[config.mk]
export PLATFORM = ihp-sg13g2
export DESIGN_NAME = mem_stage
export DESIGN_NICKNAME = d
export VERILOG_FILES = /design/src/rtl/mem_stage_pkg.sv /design/src/rtl/mem_stage_dmem_if.sv /design/src/rtl/mem_stage.sv
export SDC_FILE = /design/constraint.sdc
export NUM_CORES = 1
export LEC_CHECK = 0
export ABC_AREA = 1
export BUFFER_PORTS_ARGS = -buffer_cell sg13g2_buf_2
export CORE_ASPECT_RATIO = 1.75
export CORE_MARGIN = 25
export CORE_UTILIZATION = 34
export CTS_BUF_LIST = sg13g2_buf_4
export DETAILED_ROUTE_END_ITERATION = 10
export SLEW_MARGIN = 20
export SYNTH_ARGS = -nofsm -noshare
export SYNTH_HDL_FRONTEND = slang
export SYNTH_SLANG_ARGS = --single-unit
export TNS_END_PERCENT = 1
[constraint.sdc]
create_clock -name clk -period 1 [get_ports clk]
set_input_delay 0.15 -clock clk [delete_from_list [all_inputs] [get_ports clk]]
set_output_delay 0.15 -clock clk [all_outputs]
set_load 0.01 [all_outputs]
[src/rtl/mem_stage_pkg.sv]
// Shared definitions for the memory stage: widths, opcodes, FSM encoding and
// the EX/MEM pipeline register bundle.
package mem_stage_pkg;

  localparam int unsigned WORD_BITWIDTH    = 32;
  localparam int unsigned REG_NUM_BITWIDTH = 5;

  localparam logic [6:0] INST_LOAD   = 7'b0000011;
  localparam logic [6:0] INST_STORE  = 7'b0100011;
  localparam logic [6:0] INST_OP     = 7'b0110011;
  localparam logic [6:0] INST_OP_IMM = 7'b0010011;

  typedef enum logic {
    MEM_IDLE   = 1'b0,
    MEM_ACCESS = 1'b1
  } mem_state_e;

  typedef struct packed {
    logic                        valid;
    logic [WORD_BITWIDTH-1:0]    alu_result;
    logic [WORD_BITWIDTH-1:0]    store_data;
    logic [REG_NUM_BITWIDTH-1:0] rd;
    logic                        reg_write;
    logic                        mem_read;
    logic                        mem_write;
    logic                        mem_to_reg;
  } ex_mem_t;

endpackage

[src/rtl/mem_stage_dmem_if.sv]
// Data-memory req/ready handshake with timeout; reports completion, fault
// and the returned load data for the MEM/WB register.
module dmem_if #(
  parameter int unsigned WORD_BITWIDTH  = 32,
  parameter int unsigned TIMEOUT_CYCLES = 16
) (
  input  logic                     clk,
  input  logic                     rst_n,
  input  logic                     op,
  input  logic                     dmem_ready,
  input  logic [WORD_BITWIDTH-1:0] dmem_rdata,
  output logic                     dmem_req,
  output logic                     done,
  output logic                     fault,
  output logic [WORD_BITWIDTH-1:0] rdata
);
  import mem_stage_pkg::*;

  localparam int unsigned CNT_W = $clog2(TIMEOUT_CYCLES + 1);

  mem_state_e       state, state_nx;
  logic [CNT_W-1:0] cnt, cnt_nx;
  logic             timeout;

  always_ff @(posedge clk or negedge rst_n) begin
    if (!rst_n) begin
      state <= MEM_IDLE;
      cnt   <= '0;
    end else begin
      state <= state_nx;
      cnt   <= cnt_nx;
    end
  end

  always_comb begin
    state_nx = state;
    cnt_nx   = cnt;
    dmem_req = (state == MEM_IDLE && op) || (state == MEM_ACCESS);
    // cnt counts unacknowledged request cycles; a late ready still wins
    timeout  = dmem_req && !dmem_ready && (cnt == CNT_W'(TIMEOUT_CYCLES));
    done     = (dmem_req && dmem_ready) || timeout;
    fault    = timeout;
    rdata    = dmem_rdata;
    if (done) begin
      state_nx = MEM_IDLE;
      cnt_nx   = '0;
    end else if (dmem_req) begin
      state_nx = MEM_ACCESS;
      cnt_nx   = cnt + 1'b1;
    end
  end

endmodule

[src/rtl/mem_stage.sv]
// MEM pipeline stage: EX/MEM register, word load/store over the data-memory
// bus, MEM/WB register, forwarding outputs and upstream stall.
module mem_stage #(
  parameter int unsigned WORD_BITWIDTH    = 32,
  parameter int unsigned REG_NUM_BITWIDTH = 5,
  parameter int unsigned TIMEOUT_CYCLES   = 16
) (
  input  logic                        clk,
  input  logic                        rst_n,
  input  logic                        ex_valid,
  input  logic [WORD_BITWIDTH-1:0]    ex_ALUresult,
  input  logic [WORD_BITWIDTH-1:0]    ex_storeData,
  input  logic [REG_NUM_BITWIDTH-1:0] ex_rd,
  input  logic                        ex_regWrite,
  input  logic                        ex_memRead,
  input  logic                        ex_memWrite,
  input  logic                        ex_memToReg,
  input  logic                        flush,
  output logic                        stall,
  output logic [WORD_BITWIDTH-1:0]    fd_ex_mem_data,
  output logic [REG_NUM_BITWIDTH-1:0] ex_mem_rd,
  output logic                        ex_mem_regWrite,
  output logic                        dmem_req,
  output logic                        dmem_we,
  output logic [WORD_BITWIDTH-1:0]    dmem_addr,
  output logic [WORD_BITWIDTH-1:0]    dmem_wdata,
  input  logic                        dmem_ready,
  input  logic [WORD_BITWIDTH-1:0]    dmem_rdata,
  output logic                        wb_valid,
  output logic [REG_NUM_BITWIDTH-1:0] wb_rd,
  output logic                        wb_regWrite,
  output logic [WORD_BITWIDTH-1:0]    fd_mem_wb_data,
  output logic                        misaligned,
  output logic                        bus_error
);
  import mem_stage_pkg::*;

  ex_mem_t                  em;
  logic                     mem_op, mis_op, aligned_op;
  logic                     done, fault;
  logic [WORD_BITWIDTH-1:0] rdata;

  always_ff @(posedge clk or negedge rst_n) begin
    if (!rst_n) begin
      em <= '0;
    end else if (!stall) begin
      em.valid      <= ex_valid & ~flush;
      em.alu_result <= ex_ALUresult;
      em.store_data <= ex_storeData;
      em.rd         <= ex_rd;
      em.reg_write  <= ex_regWrite;
      em.mem_read   <= ex_memRead;
      em.mem_write  <= ex_memWrite;
      em.mem_to_reg <= ex_memToReg;
    end
  end

  always_comb begin
    mem_op     = em.valid & (em.mem_read | em.mem_write);
    mis_op     = mem_op & (em.alu_result[1:0] != 2'b00);
    aligned_op = mem_op & ~mis_op;
  end

  dmem_if #(
    .WORD_BITWIDTH (WORD_BITWIDTH),
    .TIMEOUT_CYCLES(TIMEOUT_CYCLES)
  ) u_dmem_if (
    .clk       (clk),
    .rst_n     (rst_n),
    .op        (aligned_op),
    .dmem_ready(dmem_ready),
    .dmem_rdata(dmem_rdata),
    .dmem_req  (dmem_req),
    .done      (done),
    .fault     (fault),
    .rdata     (rdata)
  );

  always_comb begin
    stall           = dmem_req & ~dmem_ready & ~fault;
    fd_ex_mem_data  = em.alu_result;
    ex_mem_rd       = em.rd;
    ex_mem_regWrite = em.valid & em.reg_write;
    dmem_we         = em.mem_write;
    dmem_addr       = {em.alu_result[WORD_BITWIDTH-1:2], 2'b00};
    dmem_wdata      = em.store_data;
  end

  // Every unstalled edge retires the EX/MEM entry; only a valid one yields a
  // WB slot, anything else becomes a bubble with data held.
  always_ff @(posedge clk or negedge rst_n) begin
    if (!rst_n) begin
      wb_valid       <= 1'b0;
      wb_rd          <= '0;
      wb_regWrite    <= 1'b0;
      fd_mem_wb_data <= '0;
      misaligned     <= 1'b0;
      bus_error      <= 1'b0;
    end else begin
      wb_valid    <= 1'b0;
      wb_regWrite <= 1'b0;
      misaligned  <= 1'b0;
      bus_error   <= 1'b0;
      if (!stall && em.valid) begin
        wb_valid       <= 1'b1;
        wb_rd          <= em.rd;
        wb_regWrite    <= em.reg_write & ~em.mem_write & ~(mis_op | fault);
        fd_mem_wb_data <= em.mem_to_reg ? rdata : em.alu_result;
        misaligned     <= mis_op;
        bus_error      <= fault;
      end
    end
  end

  logic unused_done;
  assign unused_done = done;

endmodule
==> flow_metrics.env, run 1 <==
export IMPL_status="finished with violations"
export IMPL_violations="fanout limit, setup timing"
export IMPL_pwr_share_seq_pct=58.3
export IMPL_worstMarginPinSlew_ps=238.2
export IMPL_cts_sink_count=121
export IMPL_die_h_um=283.5
export IMPL_cp_start_kind="flip-flop"
export IMPL_drv_fanout=1
export IMPL_fin_nets=1170
export IMPL_drt_iter0_drc=266
export IMPL_cts_root_buf="buf_4"
export IMPL_p_comb_share_pct=17.7
export IMPL_peakVddDrop_uv=14040
export IMPL_drv_slew=0
export IMPL_synth_top_cell_area_share_pct=55.98
export IMPL_powerDensity_nw_per_um2=864.5
export IMPL_max_stage_delay_ps=190
export IMPL_p_switching_mw=2.701
export IMPL_switching_share_pct=20.83
export IMPL_io_buffers=253
export IMPL_min_period_over_period_pct=122.6
export IMPL_drt_first_pass_iters=4
export IMPL_fillers=1789
export IMPL_max_slew_margin_pct=90.50
export IMPL_dp_hpwl_um=21950
export IMPL_multiInputGateArea_um2=2963
export IMPL_cp_data_arrival_time_ps=1080
export IMPL_register_area_um2=5931
export IMPL_hold_viol_final=0
export IMPL_cts_buffers=49
export IMPL_grt_overflow=0
export IMPL_rsz0062_at_grt="true"
export IMPL_yosysMostFrequentCell="nand2_1"
export IMPL_clk_insertion_delay_late_ps=380
export IMPL_synth_top_cells_by_area="dfrbpq_1 56%, nand2_1 13%, o21ai_1 9.4%"
export IMPL_syn_inst=706
export IMPL_synth_area_um2=10590
export IMPL_drc=0
export IMPL_antenna_found_initial=0
export IMPL_ys_top_cells_by_count="195 x nand2_1, 121 x dfrbpq_1, 112 x buf_1, 110 x o21ai_1, 83 x inv_1"
export IMPL_power_leakage_nw=1094
export IMPL_drv_cap=0
export IMPL_whs_ps=29.18
export IMPL_clockBufferDepth=3
export IMPL_synthFlopType="dfrbpq_1"
export IMPL_initial_utilization_pct=34.54
export IMPL_fp_dieW_um=183.4
export IMPL_tritoncts="done"
export IMPL_cp_max_fo=2
export IMPL_wl_per_cell_um=26.25
export IMPL_clk_pin_slew_ps=40
export IMPL_grt_max_degree=17
export IMPL_drive_above_1_share_pct=34.65
export IMPL_yosysTopAreaCell="dfrbpq_1"
export IMPL_crit_chain="nor2b_2 -> nand2_2 -> nand2_2 -> nand2_2 -> buf_8 -> buf_16 -> inv_8 -> buf_8"
export IMPL_cpMostUsedCell="nand2_2"
export IMPL_hp_class="in2reg"
export IMPL_postLayoutSetupSlackWorst_ps=-226.4
export IMPL_vias=5377
export IMPL_core_area_um2=30660
export IMPL_place_gp_congestion=0.5635
export IMPL_grt_pass1_wl_um=40440
export IMPL_fin_util_pct=48.94
export IMPL_skew_ps=12.74
export IMPL_rows=61
export IMPL_synth_seq_cells=121
export IMPL_setup_violations=112
export IMPL_htree_levels=5
export IMPL_die_area_um2=51990
export IMPL_crit_required_ps=850
export IMPL_cp_end_kind="output pin"
export IMPL_yosysUniqueCellTypes=20
export IMPL_grt_use_total_pct=7.079
export IMPL_cp_slowest_cell="dfrbpq_1"
export IMPL_p_int_mw=10.27
export IMPL_n_antenna_cell=0
export IMPL_io_pins=256
export IMPL_syn_mean_instance_area_um2=15.00
export IMPL_area_delta_synth_final_pct=41.69
export IMPL_routed_wl_um=27960
export IMPL_p_clk_share_pct=24.0
export IMPL_ys_seq_area_share_pct=55.98
export IMPL_drtAntennaViolNets=0
export IMPL_max_freq_mhz=815.4
export IMPL_tap_cells=0
export IMPL_drt_vias_per_instance=5.049
export IMPL_ys_warn_count=1
export IMPL_crit_type="reg2out"
export IMPL_grt_pass1_vias=5454
export IMPL_min_period_ps=1226
==> layer usage <==
layer / routed length [um] / global-route usage [%] / vias to the layer above
Metal1: - / - / 2910
Metal2: 15720 / 18.88 / 2359
Metal3: 11490 / 10.19 / 108
Metal4: 742 / 0.2053 / 0
Metal5: 0 / 0 / -
==> cells by family (layout without fill, tap and decap cells) <==
group / Yosys count / after routing / synth area share (%)
AND/OR/NAND/NOR: 249 / 249 / 18.06
AO/OA/AOI/OAI: 111 / 111 / 9.510
buffers and inverters: 222 / 580 / 16.11
flip-flops: 121 / 121 / 55.98
other: 1 / 2 / 0.06854
XOR/XNOR: 2 / 2 / 0.2742
==> power by group through the flow <==
stage          sequential (mW)  combinational [mW]  clock [mW]
2_1_floorplan             7.63               0.985           0
3_3_place_gp              7.60                2.06           0
3_5_place_dp              7.62                2.08           0
4_1_cts                   7.56                2.32        3.20
5_1_grt                   7.61                2.53        3.44
6_report                  7.56                2.29        3.12
==> worst paths after layout <==
check	cells past startpoint	slack (ps)	to	from
setup / recovery	8	-230	stall	em[73]$_DFFE_PN0N_
hold / removal	4	30	em[73]$_DFFE_PN0N_	flush
setup reg to reg	11	-180	dmem_wdata[16]$_DFFE_PN0N_	u_dmem_if.cnt[0]$_DFFE_PN0P_
hold reg to reg	2	290	fd_mem_wb_data[22]$_DFFE_PN0P_	fd_mem_wb_data[22]$_DFFE_PN0P_
max in group asynchronous	4	430	fd_ex_mem_data[16]$_DFFE_PN0N_	rst_n
min in group asynchronous	1	90	fd_mem_wb_data[24]$_DFFE_PN0P_	rst_n
==> registers in the layout, indices dropped and copies added, names as in the netlist <==
name             count
dmem_wdata          32
fd_ex_mem_data      32
fd_mem_wb_data      32
ex_mem_rd            5
u_dmem_if.cnt        5
wb_rd                5
em                   4
bus_error            1
dmem_we              1
misaligned           1
u_dmem_if.state      1
wb_regWrite          1
wb_valid             1
==> through the flow <==
step	setup TNS (ps)	setup WS, ps	cells	area, um2	total power, mW
6_report	-10280	-226.4	1065	15000	12.97
3_3_place_gp	-1397	-52.87	926	12840	9.652
4_1_cts	-11640	-256.4	1065	14990	13.07
2_1_floorplan	0	4.255	707	10600	8.617
3_5_place_dp	-3986	-97.10	927	12850	9.694
5_1_grt	-20900	-338.3	1065	15000	13.58
==> worst max-delay path, delay by kind of cell, from the launching register on <==
| kind | cells | cell delay (ps) |
|---|---|---|
| flops | 1 | 190 |
| simple gates | 4 | 280 |
| buf+inv | 4 | 240 |
==> layout by cell type (no fill, tap or decap), drive strengths merged <==
master and n:
buf 415, nand2 198, dfrbpq 121, o21ai 110
inv 90, dlygate4sd3 75, nand3 39, nor2 7
xnor2 2, tielo 2, nor2b 2, nand3b 1
and3 1, a21oi 1, nand2b 1
==> final cells by class <==
cell class / count / area share [%]
Multi-Input combinational cell: 362 / 19.75
Clock inverter: 7 / 0.2540
Tie cell: 2 / 0.09675
Clock buffer: 49 / 4.741
Inverter: 83 / 3.096
Timing Repair Buffer: 441 / 32.53
Sequential cell: 121 / 39.53
==> what timing repair did <==
| action | 4_1_cts | 5_1_grt |
|---|---|---|
| pin swaps | 2 | 1 |
| gates cloned | 0 | 0 |
| setup buffers | 7 | 0 |
| setup endpoints to repair | 96 | 123 |
| hold endpoints to repair | 75 | 0 |
| gates resized for setup | 18 | 4 |
| hold buffers | 75 | 0 |
Power figures use the tool's default switching activity.
==> run 2, diff against run 1 <==
Settings changed: ABC_AREA 1 to not set, GPL_ROUTABILITY_DRIVEN set to 1.
==> run 2 against run 1 <==
  * Setup slack worse by 170 ps
  * Largest cell class unchanged
  * Synthesized cell count is 39% lower
  * Critical path type unchanged
  * Critical endpoint unchanged
  * Highest routed layer unchanged
  * Wire length is 5.9% lower
  * Register-to-register slack worse by 140 ps
  * Clock power hardly changed
  * Die area is 2.7% lower
  * Cell count is 27% lower
  * The run still ends with fanout limit, setup timing unresolved
==> flow_metrics.env, run 2 <==
export IMPL_reg2reg_slack_ps=-320
export IMPL_holdCritStartpoint="dmem_rdata[27]"
export IMPL_clk_pin_slew_ps=40
export IMPL_tritoncts="done"
export IMPL_cp_data_arrival_time_ps=1250
export IMPL_synthFlopType="dfrbpq_1"
export IMPL_area_delta_synth_final_pct=42.57
export IMPL_violations="fanout limit, setup timing"
export IMPL_crit_required_ps=850
export IMPL_cts_buffers=49
export IMPL_worstMarginPinSlew_ps=225.6
export IMPL_grt_overflow=0
export IMPL_antenna_found_initial=0
export IMPL_synth_area_um2=10220
export IMPL_dp_cells=636
export IMPL_grt_max_degree=17
export IMPL_drv_fanout=1
export IMPL_multiInputGateArea_um2=3006
export IMPL_status="finished with violations"
export IMPL_place_gp_congestion=0.6047
export IMPL_clockBufferDepth=3
export IMPL_synth_comb_area_leader="multiplexers"
export IMPL_postLayoutSetupSlackWorst_ps=-400.5
export IMPL_cp_end_kind="output pin"
export IMPL_register_area_um2=5935
export IMPL_final_cell_mix="261 x buf_2, 142 x mux2_1, 117 x dfrbpq_1, 79 x dlygate4sd3_1, 54 x buf_4"
export IMPL_fin_util_pct=49.19
export IMPL_fin_nets=881
export IMPL_fillers=1557
export IMPL_drv_cap=0
export IMPL_syn_inst=429
export IMPL_grt_pass1_wl_um=37800
export IMPL_wl_per_cell_um=33.90
export IMPL_reg2reg_from="dmem_we$_DFFE_PN0N_"
export IMPL_syn_mean_instance_area_um2=23.82
export IMPL_drv_slew=0
export IMPL_synth_seq_cells=121
export IMPL_synth_top_cell_area_share_pct=58.02
export IMPL_synth_compound_area_share_pct=1.562
export IMPL_synth_top_cells_by_area="dfrbpq_1 58%, mux2_1 25%, buf_1 7.5%"
export IMPL_vias=4150
export IMPL_synth_simple_area_share_pct=2.611
export IMPL_die_h_um=279.3
export IMPL_min_period_ps=1400
export IMPL_power_leakage_nw=1091
export IMPL_dp_hpwl_um=20350
export IMPL_skew_ps=13.15
export IMPL_drt_first_pass_iters=4
export IMPL_initial_utilization_pct=34.50
export IMPL_htree_levels=5
export IMPL_layout_commonest_cell="buf_2"
export IMPL_rsz0062_at_grt="true"
export IMPL_drc=0
export IMPL_whs_path_depth=3
export IMPL_crit_type="reg2out"
export IMPL_max_freq_mhz=714.0
export IMPL_clk_insertion_delay_late_ps=380
export IMPL_grt_pass1_vias=4645
export IMPL_ys_warn_count=1
export IMPL_rows=60
export IMPL_fin_setup_tns_ps=-24040
export IMPL_r2r_end="fd_ex_mem_data[2]$_DFFE_PN0N_"
export IMPL_fp_dieW_um=181.0
export IMPL_fin_cells=776
export IMPL_cts_sink_count=121
export IMPL_r2r_cells=8
export IMPL_routed_wl_um=26300
export IMPL_drtAntennaViolNets=0
export IMPL_ys_top_cells_by_count="142 x mux2_1, 121 x dfrbpq_1, 105 x buf_1, 10 x o21ai_1, 8 x buf_16"
export IMPL_peakVddDrop_uv=7979
export IMPL_cp_max_fo=2
export IMPL_io_pins=256
export IMPL_cp_start_kind="flip-flop"
export IMPL_min_period_over_period_pct=140.0
export IMPL_hp_class="in2reg"
export IMPL_yosysMostFrequentCell="mux2_1"
export IMPL_drt_vias_per_instance=5.348
export IMPL_die_area_um2=50570
export IMPL_yosysTopAreaCell="dfrbpq_1"
export IMPL_cts_root_buf="buf_4"
export IMPL_ys_seq_area_share_pct=58.02
export IMPL_hold_viol_final=0
export IMPL_n_antenna_cell=0
export IMPL_max_slew_margin_pct=91.00
export IMPL_setup_violations=114
export IMPL_grt_use_total_pct=6.889
export IMPL_io_buffers=253
export IMPL_min_to="fd_mem_wb_data[27]$_DFFE_PN0P_"
export IMPL_drt_iter0_drc=149
export IMPL_powerDensity_nw_per_um2=867.1
export IMPL_yosysUniqueCellTypes=28
export IMPL_core_area_um2=29610
export IMPL_muxShareOfSynthArea_pct=25.22
export IMPL_totalPowerFinal_mw=12.63
export IMPL_drive_above_1_share_pct=46.01
export IMPL_tap_cells=0
export IMPL_synth_xor_xnor_area_share_pct=0
-- run 2: changes by cell type after synthesis, moves of 3 or more --
| cell | change |
|---|---|
| buf_16 | +8 |
| mux2_1 | +142 |
| inv_1 | -79 |
| buf_1 | -7 |
| o21ai_1 | -100 |
| buf_4 | -19 |
| nor2_1 | -4 |
| nand3_1 | -37 |
| nand2_1 | -192 |
| nor2b_1 | +3 |
-- run 2: layout make-up --
class,instances,share of cell area [%]
flip-flops and latches,121,40.74
clock buffers,49,4.883
multi-input cells,184,20.64
tie cells,2,0.09965
inverters,4,0.2367
clock inverters,7,0.2616
repair buffers,409,33.13
-- run 2: worst max-delay path: stages, from the launching register on --
cell and delay (ps):
dfrbpq_2 180, or2_2 130, and3_2 100, o21ai_1 130, buf_8 110, buf_16 70
buf_16 60, inv_8 20, buf_8 60
-- run 2: power breakdown --
group          switching, mW  internal (mW)
combinational          0.826           1.23
sequential             0.245           7.19
clock                   1.34           1.80
-- run 2: logic make-up (layout without fill, tap and decap cells) --
logic type,after synthesis,count (layout)
compound gates,16,16
buf+inv,123,469
flops,121,121
mux,142,142
other cells,1,2
simple gates,26,26
-- run 2: per-layer routing --
| metal | track usage, % | vias up | routed length, um |
|---|---|---|---|
| Metal1 | - | 2167 | - |
| Metal2 | 16.07 | 1944 | 13040 |
| Metal3 | 11.91 | 39 | 13130 |
| Metal4 | 0 | 0 | 131 |
| Metal5 | 0 | - | 0 |
-- run 2: how the worst max path moves through the flow --
stage,start,end,slack [ps],depth (start not counted)
after CTS,dmem_we$_DFFE_PN0N_,stall,-440,8
after global placement,em[2]$_DFFE_PN0N_,fd_ex_mem_data[6]$_DFFE_PN0N_,-120,7
final,dmem_we$_DFFE_PN0N_,stall,-400,8
after global routing,dmem_we$_DFFE_PN0N_,stall,-500,8
after detailed placement,em[2]$_DFFE_PN0N_,fd_ex_mem_data[24]$_DFFE_PN0N_,-150,7
after floorplan,dmem_we$_DFFE_PN0N_,em[0]$_DFFE_PN0N_,-70,6
-- run 2: through the flow --
step	hold WS (ps)	area, um2	setup WS (ps)
2_1_floorplan	245.6	10230	-65.13
3_3_place_gp	307.1	12340	-118.3
3_5_place_dp	308.5	12340	-153.5
4_1_cts	20.08	14450	-435.1
5_1_grt	0.1491	14570	-502.1
6_report	51.94	14570	-400.5
-- run 2: timing repair --
action	CTS	global route
pin swaps	5	2
hold buffers	74	5
endpoints found under the hold margin	74	5
gates resized for setup	12	8
endpoints found under the setup margin	115	124
setup buffers	5	0
==> run 3, diff against run 2 <==
Clock period 1 ns to 1.7 ns, I/O delays scaled along.
==> run 3 against run 2 <==
  * The flow finishes with violations (fanout limit)
  * First-iteration DRC count grew 15%
  * Wire length decreased by 7.3%
  * Setup slack improved by 550 ps
  * Via count is 11% lower
  * Flip-flop and latch count unchanged
  * Clock power decreased by 41%
  * Power is 43% lower
  * Utilization decreased by 7.2 points
  * Cell area fell by 15%
  * Critical path depth fell by 1
==> flow_metrics.env, run 3 (synthesis gave the netlist of run 2 again) <==
export IMPL_clk_insertion_delay_late_ps=380
export IMPL_io_buffers=253
export IMPL_worstMarginPinSlew_ps=250.5
export IMPL_cts_setup_buffers=0
export IMPL_cts_buffers=49
export IMPL_fp_dieW_um=181.0
export IMPL_crit_chain="or2_2 -> and3_2 -> o21ai_1 -> buf_8 -> buf_1 -> inv_1 -> buf_2"
export IMPL_area_delta_synth_final_pct=21.75
export IMPL_routed_wl_um=24380
export IMPL_stdcell_area_um2=12440
export IMPL_clk_pin_slew_ps=40
export IMPL_cp_data_arrival_time_ps=1300
export IMPL_min_period_over_period_pct=91.42
export IMPL_whs_path_depth=3
export IMPL_drc=0
export IMPL_cp_start_kind="flip-flop"
export IMPL_die_h_um=279.3
export IMPL_crit_type="reg2out"
export IMPL_dp_hpwl_um=20020
export IMPL_final_cell_mix="263 x buf_2, 142 x mux2_1, 121 x dfrbpq_1, 49 x buf_4, 40 x buf_1"
export IMPL_max_slew_margin_pct=90.01
export IMPL_drive_above_1_share_pct=47.92
export IMPL_reg2reg_from="em[2]$_DFFE_PN0N_"
export IMPL_skew_ps=10.22
export IMPL_max_freq_mhz=643.5
export IMPL_grt_max_degree=17
export IMPL_die_area_um2=50570
export IMPL_reg2reg_slack_ps=370
export IMPL_drv_fanout=1
export IMPL_fin_nets=777
export IMPL_antenna_found_initial=0
export IMPL_initial_utilization_pct=34.50
export IMPL_path_depth=7
export IMPL_register_area_um2=5928
export IMPL_hp_class="in2reg"
export IMPL_drv_slew=0
export IMPL_core_area_um2=29610
export IMPL_min_period_ps=1554
export IMPL_wl_per_cell_um=36.28
export IMPL_crit_required_ps=1440
export IMPL_cts_sink_count=121
export IMPL_cts_repair_resized=0
export IMPL_vias=3691
export IMPL_cts_root_buf="buf_4"
export IMPL_max_stage_delay_ps=190
export IMPL_grt_overflow=0
export IMPL_setup_violations=0
export IMPL_io_pins=256
export IMPL_r2r_cells=7
export IMPL_place_area_um2=11690
export IMPL_drt_iter0_drc=172
export IMPL_dp_cells=616
export IMPL_grt_pass1_wl_um=34810
export IMPL_drv_cap=0
export IMPL_peakVddDrop_uv=3588
export IMPL_drt_vias_per_instance=5.493
export IMPL_cp_end_kind="output pin"
export IMPL_n_antenna_cell=0
export IMPL_grt_pass1_vias=4286
export IMPL_holdCritStartpoint="ex_memWrite"
export IMPL_status="finished with violations"
export IMPL_fillers=1739
export IMPL_cpLargestDelayFamily="buffers and inverters"
export IMPL_cp_slowest_cell="dfrbpq_1"
export IMPL_totalPowerFinal_mw=7.195
export IMPL_layout_commonest_cell="buf_2"
export IMPL_critPathBufInv=4
export IMPL_cp_max_fo=8
export IMPL_min_to="dmem_we$_DFFE_PN0N_"
export IMPL_grt_use_total_pct=6.402
export IMPL_fin_setup_tns_ps=0
export IMPL_clockBufferDepth=3
export IMPL_drt_first_pass_iters=4
export IMPL_r2r_end="fd_ex_mem_data[14]$_DFFE_PN0N_"
export IMPL_power_leakage_nw=1167
export IMPL_powerDensity_nw_per_um2=578.4
export IMPL_htree_levels=5
export IMPL_tap_cells=0
export IMPL_rsz0062_at_grt="false"
export IMPL_hold_viol_final=0
export IMPL_tritoncts="done"
export IMPL_multiInputGateArea_um2=3003
export IMPL_rows=60
export IMPL_cts_hold_buffers=0
export IMPL_drtAntennaViolNets=0
export IMPL_violations="fanout limit"
export IMPL_place_gp_congestion=0.5915
export IMPL_fin_cells=672
## run 3: metal layers
metal | global-route usage (%) | wire, um
Metal4 | 0.08001 | 283
Metal2 | 14.17 | 11580
Metal3 | 11.59 | 12520
Metal5 | 0 | 0
## run 3: where the power goes
part	total, mW	internal [mW]	switching, mW
Sequential	4.38	4.23	0.154
Combinational	0.959	0.536	0.423
Clock	1.86	1.06	0.794
## run 3: per-stage QoR
stage / setup WS (ps) / util (%) / hold WS (ps)
final: 145.9 / 42.01 / 64.01
after CTS: 114.7 / 42.01 / 39.42
after global routing: 3.000 / 42.01 / 13.53
after detailed placement: 361.5 / 39.48 / 308.8
after global placement: 404.3 / 39.48 / 306.8
after floorplan: 598.3 / - / 286.9
## run 3: final cells by class
type | count | area share [%]
timing repair buffer | 305 | 21.89
clock inverter | 7 | 0.3063
multi-input combinational | 184 | 24.14
sequential | 121 | 47.65
inverter | 4 | 0.1750
clock buffer | 49 | 5.718
tie | 2 | 0.1167
## run 3: tightest hold or removal path, stage by stage
cell and delay, ps:
buf_2 70, nand2_1 40, o21ai_1 40
## run 3: worst max path at each step
| stage | from | end | slack (ps) |
|---|---|---|---|
| finish | em[2]$_DFFE_PN0N_ | stall | 150 |
| global route | em[2]$_DFFE_PN0N_ | stall | 3 |
| CTS | em[2]$_DFFE_PN0N_ | stall | 110 |
| detailed placement | em[2]$_DFFE_PN0N_ | fd_ex_mem_data[20]$_DFFE_PN0N_ | 360 |
| global placement | dmem_we$_DFFE_PN0N_ | fd_ex_mem_data[19]$_DFFE_PN0N_ | 400 |
| floorplan | dmem_we$_DFFE_PN0N_ | stall | 600 |
